### src/rtl/mem_access_ctrl.sv
// mem_access_ctrl: arbitrates instruction fetch and load/store traffic onto a
// single-read/single-write 64-bit memory. Sub-doubleword stores are performed
// as read-modify-write; load data is extracted and sign/zero-extended.
module mem_access_ctrl #(
    parameter int RD_LAT = 1
) (
    input  logic        clk,
    input  logic        rst_n,
    input  logic        if_req,
    input  logic [63:0] if_addr,
    output logic [31:0] if_rdata,
    output logic        if_done,
    input  logic        d_req,
    input  logic        d_we,
    input  logic [1:0]  d_size,
    input  logic        d_unsigned,
    input  logic [63:0] d_addr,
    input  logic [63:0] d_wdata,
    output logic [63:0] d_rdata,
    output logic        d_done,
    output logic [63:0] mem_raddr,
    output logic [63:0] mem_waddr,
    output logic [63:0] mem_wdata,
    output logic        mem_write,
    input  logic [63:0] mem_rdata
);

    typedef enum logic [2:0] {S_IDLE, S_ISSUE, S_WAIT, S_WRITE, S_DONE} state_t;

    localparam logic [2:0] CNT_INIT = 3'(RD_LAT - 1);

    state_t      state_q, state_d;
    logic        last_gnt_q, last_gnt_d;   // 1 = data was granted last
    logic        owner_q, owner_d;         // 1 = data requester owns the op
    logic [63:0] addr_q, addr_d;
    logic [1:0]  size_q, size_d;
    logic        uns_q, uns_d;
    logic        we_q, we_d;
    logic [63:0] wdata_q, wdata_d;
    logic [2:0]  cnt_q, cnt_d;
    logic [63:0] rbuf_q, rbuf_d;
    logic [31:0] if_rdata_q, if_rdata_d;
    logic [63:0] d_rdata_q, d_rdata_d;
    logic        if_done_q, if_done_d;
    logic        d_done_q, d_done_d;
    logic        grant_data;
    logic        dw_store;

    // Extract the low 1/2/4/8 bytes of the captured dword and extend to 64 bits.
    function automatic logic [63:0] load_ext(input logic [63:0] dw, input logic [1:0] sz,
                                             input logic uns);
        logic signed [63:0] s;
        unique case (sz)
            2'd0:    s = {{56{dw[7]  & ~uns}}, dw[7:0]};
            2'd1:    s = {{48{dw[15] & ~uns}}, dw[15:0]};
            2'd2:    s = {{32{dw[31] & ~uns}}, dw[31:0]};
            default: s = dw;
        endcase
        return s;
    endfunction

    // Replace the low N bytes of the old dword with store data; upper bytes kept.
    function automatic logic [63:0] merge_store(input logic [63:0] old, input logic [63:0] wd,
                                                input logic [1:0] sz);
        logic [63:0] m;
        unique case (sz)
            2'd0:    m = {old[63:8],  wd[7:0]};
            2'd1:    m = {old[63:16], wd[15:0]};
            2'd2:    m = {old[63:32], wd[31:0]};
            default: m = wd;
        endcase
        return m;
    endfunction

    // On a conflict the requester not granted last wins; lone requests win outright.
    assign grant_data = d_req && (!if_req || !last_gnt_q);
    assign dw_store   = we_q && (size_q == 2'd3);

    // State register and all latched operands/results.
    always_ff @(posedge clk or negedge rst_n) begin
        if (!rst_n) begin
            state_q    <= S_IDLE;
            last_gnt_q <= 1'b0;
            owner_q    <= 1'b0;
            addr_q     <= '0;
            size_q     <= '0;
            uns_q      <= 1'b0;
            we_q       <= 1'b0;
            wdata_q    <= '0;
            cnt_q      <= '0;
            rbuf_q     <= '0;
            if_rdata_q <= '0;
            d_rdata_q  <= '0;
            if_done_q  <= 1'b0;
            d_done_q   <= 1'b0;
        end else begin
            state_q    <= state_d;
            last_gnt_q <= last_gnt_d;
            owner_q    <= owner_d;
            addr_q     <= addr_d;
            size_q     <= size_d;
            uns_q      <= uns_d;
            we_q       <= we_d;
            wdata_q    <= wdata_d;
            cnt_q      <= cnt_d;
            rbuf_q     <= rbuf_d;
            if_rdata_q <= if_rdata_d;
            d_rdata_q  <= d_rdata_d;
            if_done_q  <= if_done_d;
            d_done_q   <= d_done_d;
        end
    end

    // Next-state sequencing: accept, issue read, wait latency, optional RMW write, done.
    always_comb begin
        state_d    = state_q;
        last_gnt_d = last_gnt_q;
        owner_d    = owner_q;
        addr_d     = addr_q;
        size_d     = size_q;
        uns_d      = uns_q;
        we_d       = we_q;
        wdata_d    = wdata_q;
        cnt_d      = cnt_q;
        rbuf_d     = rbuf_q;
        if_rdata_d = if_rdata_q;
        d_rdata_d  = d_rdata_q;
        if_done_d  = 1'b0;
        d_done_d   = 1'b0;
        unique case (state_q)
            S_IDLE: begin
                if (d_req || if_req) begin
                    owner_d    = grant_data;
                    last_gnt_d = grant_data;
                    addr_d     = grant_data ? d_addr : if_addr;
                    size_d     = grant_data ? d_size : 2'd2;
                    uns_d      = d_unsigned;
                    we_d       = grant_data && d_we;
                    wdata_d    = d_wdata;
                    state_d    = S_ISSUE;
                end
            end
            S_ISSUE: begin
                if (dw_store) begin
                    state_d = S_DONE;
                end else begin
                    cnt_d   = CNT_INIT;
                    state_d = S_WAIT;
                end
            end
            S_WAIT: begin
                if (cnt_q == 3'd0) begin
                    rbuf_d  = mem_rdata;
                    state_d = we_q ? S_WRITE : S_DONE;
                end else begin
                    cnt_d = cnt_q - 3'd1;
                end
            end
            S_WRITE: begin
                state_d = S_DONE;
            end
            S_DONE: begin
                state_d = S_IDLE;
                if (owner_q) begin
                    d_done_d = 1'b1;
                    if (!we_q) begin
                        d_rdata_d = load_ext(rbuf_q, size_q, uns_q);
                    end
                end else begin
                    if_done_d  = 1'b1;
                    if_rdata_d = rbuf_q[31:0];
                end
            end
            default: state_d = S_IDLE;
        endcase
    end

    // Memory-side outputs decoded from registered state and latched operands only.
    always_comb begin
        mem_raddr = (state_q != S_IDLE) ? addr_q : 64'd0;
        mem_write = ((state_q == S_ISSUE) && dw_store) || (state_q == S_WRITE);
        mem_waddr = mem_write ? addr_q : 64'd0;
        mem_wdata = 64'd0;
        if (state_q == S_WRITE) begin
            mem_wdata = merge_store(rbuf_q, wdata_q, size_q);
        end else if ((state_q == S_ISSUE) && dw_store) begin
            mem_wdata = wdata_q;
        end
    end

    assign if_rdata = if_rdata_q;
    assign d_rdata  = d_rdata_q;
    assign if_done  = if_done_q;
    assign d_done   = d_done_q;

endmodule

### config.mk
export PLATFORM = ihp-sg13g2
export DESIGN_NAME = mem_access_ctrl
export DESIGN_NICKNAME = d
export VERILOG_FILES = /design/src/rtl/mem_access_ctrl.sv
export SDC_FILE = /design/constraint.sdc
export NUM_CORES = 1
export LEC_CHECK = 0
export BUFFER_PORTS_ARGS = -buffer_cell sg13g2_buf_1
export CAP_MARGIN = 0
export CORE_ASPECT_RATIO = 1.4
export CORE_UTILIZATION = 30
export DETAILED_ROUTE_END_ITERATION = 7
export REMOVE_ABC_BUFFERS = 1
export SETUP_SLACK_MARGIN = 0.3
export SLEW_MARGIN = 20
export SYNTH_ARGS = -nofsm -noshare
export SYNTH_HDL_FRONTEND = slang
export SYNTH_SLANG_ARGS = --single-unit
export TNS_END_PERCENT = 10
### constraint.sdc
create_clock -name clk -period 1.6 [get_ports clk]
set_input_delay 0.32 -clock clk [delete_from_list [all_inputs] [get_ports clk]]
set_output_delay 0.32 -clock clk [all_outputs]
set_load 0.01 [all_outputs]
# ---- After elaboration in Yosys (flattened, before gate mapping)
# Cells that the tools add are included.
dict set report op_classes {
  add_sub_neg 1
  eq_ne 11
  muxes 20
  bitwise 6
  reduce_logical 20
}
# cell n
set op_table {}
lappend op_table {{case mux 64 bit (3 select lines)} 2}
lappend op_table {{2-to-1 mux 64 bit} 5}
lappend op_table {{2-to-1 mux 3 bit} 6}
lappend op_table {{case mux 3 bit (4 select lines)} 1}
lappend op_table {{inequality test 2 bit (second input constant)} 4}
lappend op_table {{AND reduction 2 bit} 4}
lappend op_table {{== test 3 x 2 -> 1 bit (second input constant)} 2}
lappend op_table {{zero test 3 bit} 2}
lappend op_table {{case mux 3 bit (2 select lines)} 1}
lappend op_table {{AND reduction 3 bit} 2}
lappend op_table {{== test 2 bit (second input constant)} 2}
lappend op_table {{logical AND 1 bit} 4}
lappend op_table {{2-to-1 mux 1 bit} 4}
lappend op_table {{bitwise AND 1 bit} 3}
lappend op_table {{== test 3 x 1 -> 1 bit (second input constant)} 1}
lappend op_table {{== test 3 bit (second input constant)} 1}
lappend op_table {{logical OR 1 bit} 3}
lappend op_table {{inverter 1 bit} 3}
lappend op_table {{nonzero test 3 bit} 1}
lappend op_table {{subtractor 3 x 1 -> 3 bit (second input constant)} 1}
lappend op_table {{== test 2 x 1 -> 1 bit (second input constant)} 1}
lappend op_table {{zero test 1 bit} 2}
lappend op_table {{zero test 2 bit} 1}
lappend op_table {{2-to-1 mux 2 bit} 1}
lappend op_table {{nonzero test 2 bit} 1}
dict set report word_totals {
  ff_bits 301
  inputBits 264
  out_inout_bits 291
  elab_cells 71
}

# ---- Depth between registers and ports, before layout
dict set report logic_depth {
  word_depth 5
  depth_mapped 9
  ltp_nobuf 5
}

# ---- Worst setup path after synthesis
# Ideal clock, no wire load.
dict set report synth_timing {
  path_type {register to output}
  from {reg state_q[2]}
  to {out mem_wdata[33]}
  arrival_ns 0.904
  required_ns 1.280
  path_slack_ns 0.376
  stages_incl_launch_ff 6
  path_buffers 1
  path_cell_list {dfrbpq_1 > nand2b_2 > nor4_2 > buf_8 > a22oi_1 > inv_1}
}
dict set report synth_between {
  elab_chain_cells 4
  elab_cells_between_ends 5
  cone_classes {2 x eq/ne; 2 x mux; 1 x reduce/logical}
}
# item line_no
set synth_lines {}
lappend synth_lines {{start: declaration} 32} ;# state_t state_q, state_d;
lappend synth_lines {{start signal: assignment} 97} ;# state_q <= state_d;
lappend synth_lines {{== test 3 x 1 -> 1 bit} 186} ;# end else if ((state_q == S_ISSUE) && dw_store) begin
lappend synth_lines {{logical AND 1 bit} 186}
lappend synth_lines {{2-to-1 mux 64 bit} 186}
lappend synth_lines {{2-to-1 mux 64 bit (*)} 184} ;# if (state_q == S_WRITE) begin
lappend synth_lines {{end: declaration} 23} ;# output logic [63:0] mem_wdata,
# Every way passes the cells marked *; elsewhere a longest branch is shown, timed or not.

# ---- Final worst setup path
dict set report layout_timing {
  from {reg size_q[1]}
  to {reg cnt_q[0]}
}
dict set report layout_between {
  elab_chain_cells 4
}
# item line_no
set layout_lines {}
lappend layout_lines {{start: declaration} 36} ;# logic [1:0] size_q, size_d;
lappend layout_lines {{start signal: assignment} 101} ;# size_q <= size_d;
lappend layout_lines {{== test 2 bit} 77} ;# assign dw_store = we_q && (size_q == 2'd3);
lappend layout_lines {{logical AND 1 bit} 77}
lappend layout_lines {{inequality test 2 bit (no line)} --}
lappend layout_lines {{AND reduction 3 bit (no line)} --}
lappend layout_lines {{end signal: assignment} 105} ;# cnt_q <= cnt_d;
lappend layout_lines {{end: declaration} 40} ;# logic [2:0] cnt_q, cnt_d;
# No other way between the ends.
# A chain may end at the register's enable or synchronous reset.

==> results.txt <==
highest clock rate: 0.575 GHz
R2R depth: 18
post-synthesis sequential area ratio: 0.563
CP Class: reg2reg
Clock Tree Buf Depth: 3
diode count: 0
Required @ worst endpoint: 1.75 ns
RSZ-0062 raised after global routing: true
antenna violations before repair: 0
max-cap viol count: 0
failing checks: negative setup slack
CTS tree: built
Num CTS Buffers: 47
Clk pin slew, worst setup/hold paths: 0.03 ns
FP Rows: 92
Final Cycle Share: 1.09
Rel. slew slack: 0.866
multi-input combinational cell area: 9450 um2
sequential cell fraction of total power: 0.464
GRT overflow: 0
Storage cell area: 14,800 um2
setup violators final: 48
Clk pwr share: 0.184
worst hold path type: in2reg
Yosys reg bits: 301
worst slack, placed: 0.0000269 ns
Area Growth Syn to Fin: 36.4%
most frequent cells in the layout: buf_1 (450), dfrbpq_1 (295), mux2_1 (283), buf_2 (257)
DRT iter0 DRCs: 604
max-fanout violation count: 0
Post-DRT Antenna Nets: 0
Final Hold Viols: 0
final wirelength: 73,000 um
combinational share of power: 0.352
Starting Density: 0.302
max-slew violation count: 0
crit path DAT: 1.89 ns
die height: 385 um
Leak: 3510 nW
setup slack after layout: -0.140 ns
clock sinks: 301
outcome: complete, but fails checks
Least-Margin Pin Slew: 0.335 ns
first-pass GRT wire length: 103,000 um
min-delay src: d_wdata[31]
vias in the first global route: 12,600
top_reg_cell synth: dfrbpq_1
Unique masters post-synth: 30
H-tree levels: 3
WL/cell: 36.9 um
Skew-Pair Late Insertion Delay: 0.27 ns
PortBufs: 554
Mapped Area: 26,200 um2
worst-path fanout max: 6
Fillers: 5,061
CP endpoint kind: flip-flop
DIE AREA: 110,000 um2
syn_area_per_cell: 21.6 um2
largest net degree at the start of global routing: 10
NumNets Final: 2,243
Vias: 11,800
Placer Congestion: 0.648
Reg2Reg Launch Point: size_q[1]$_DFFE_PN0P_
setup_tns: -1.34 ns
min Tclk post-route: 1.74 ns
share of cells above drive strength 1: 0.238
switching power: 0.00965 W
Critical R2R Capture: cnt_q[0]$_DFFE_PN0P_
final routed DRC violation total: 0
CTS Hold Bufs: 0
first drt pass iteration count: 5
Global Route Usage Sum: 0.0833
post-DP HPWL: 57,300 um
Power Density: 1040 nW/um2
Sw Ratio: 0.260
most common cell after layout, fill and taps aside: buf_1
Die X-Extent: 285 um
final core utilization: 0.413
Int Pwr: 0.0275 W
CP Launch Type: flip-flop
Cells after Synth: 1,212
hold path cells: 3
I/O Pins: 555
clock root buffer: buf_16
# Taps: 0
hold endpoint: wdata_q[31]$_DFFE_PN0P_
Synth warnings: 1
VDD IR max: 11.8 mV
Layout Skew: 0.00848 ns
Register-to-Register Setup Slack: -0.14 ns
core box area: 86,600 um2
hold slack final: 0.209 ns
Vias/cell: 5.94
==> worst max path at each step <==
stage / from / endpoint / cells after the start
6_report: size_q[1]$_DFFE_PN0P_ / cnt_q[0]$_DFFE_PN0P_ / 18
5_1_grt: size_q[1]$_DFFE_PN0P_ / cnt_q[0]$_DFFE_PN0P_ / 18
4_1_cts: state_q[2]$_DFFE_PN0P_ / mem_wdata[57] / 8
3_5_place_dp: state_q[0]$_DFFE_PN0P_ / mem_wdata[54] / 7
3_3_place_gp: state_q[0]$_DFFE_PN0P_ / mem_wdata[54] / 7
2_1_floorplan: state_q[1]$_DFFE_PN0P_ / addr_q[0]$_DFFE_PN0P_ / 3
==> layer usage <==
layer | global-route usage | vias up | wire (um) | share of wire
Metal5 | 0 | - | 20 | 0.00027
Metal4 | 0.00198 | 8 | 1720 | 0.024
Metal3 | 0.149 | 259 | 36600 | 0.50
Metal2 | 0.185 | 5555 | 34600 | 0.47
Metal1 | - | 5936 | - | -
==> critical path: stages (launching register included) <==
cell and delay (ns):
dfrbpq_2 0.20, and3_1 0.11, buf_1 0.07, buf_1 0.07, buf_1 0.07, buf_1 0.07, buf_1 0.06, buf_1 0.06
buf_1 0.06, buf_1 0.07, buf_1 0.06, buf_1 0.06, buf_1 0.06, buf_1 0.06, buf_1 0.07, buf_1 0.07
nor3_1 0.16, nor2_1 0.09, mux2_1 0.13
==> sequential cells by signal (all words and copies together) (netlist names) <==
name	cells
addr_q	64
owner_q	1
wdata_q	64
cnt_q	3
d_rdata	64
we_q	1
uns_q	1
d_done	1
state_q	3
size_q	2
rbuf_q	64
if_rdata	32
if_done	1
==> metrics by stage <==
stage	total power, W	cells	instance area, um2
2_1_floorplan	0.0224	1118	24600
3_3_place_gp	0.0270	1881	30500
3_5_place_dp	0.0273	1884	30500
4_1_cts	0.0356	1959	34300
5_1_grt	0.0388	1980	35800
6_report	0.0372	1980	35800
==> area by class of cell <==
class	count	share of cell area
inverter	92	0.0150
sequential	301	0.413
clock buffer	50	0.0628
timing repair buffer	812	0.245
multi-input combinational	725	0.264
==> cells by family after synthesis <==
family	count (synthesis)	share of synthesized area
DFF	301	0.563
and+or+nand+nor	235	0.0804
AOI/OAI and AO/OA	207	0.0789
buffers and inverters	186	0.0819
muxes	283	0.196
==> power by group through the flow <==
stage               Combinational [W]  Clock [W]  Sequential (W)
global route                   0.0140    0.00721          0.0176
detailed placement            0.00999          0          0.0173
CTS                            0.0114    0.00690          0.0173
floorplan                     0.00587          0          0.0166
finish                         0.0131    0.00684          0.0173
global placement              0.00977          0          0.0173
==> repair_timing <==
item / 4_1_cts / 5_1_grt
resized for setup: 323 / 166
setup buffers: 25 / 20
pin swaps: 19 / 19
setup endpoints to repair: 353 / 371
==> Yosys cell counts, drive strengths merged (2+ instances only) <==
master,count,area [um2]
nor2b,66,602
nor2,8,61.7
and2,84,762
a21o,17,216
nand3,3,27.2
mux2,283,5130
dfrbpq,301,14700
a221oi,2,29.0
nand4,2,21.8
a21oi,60,544
nand2,52,377
inv,92,512
nand2b,7,74.4
buf,94,1630
and3,3,38.1
a22oi,66,716
nor3,7,85.3
nor4,2,43.5
o21ai,62,562
Power figures use the tool's default switching activity.
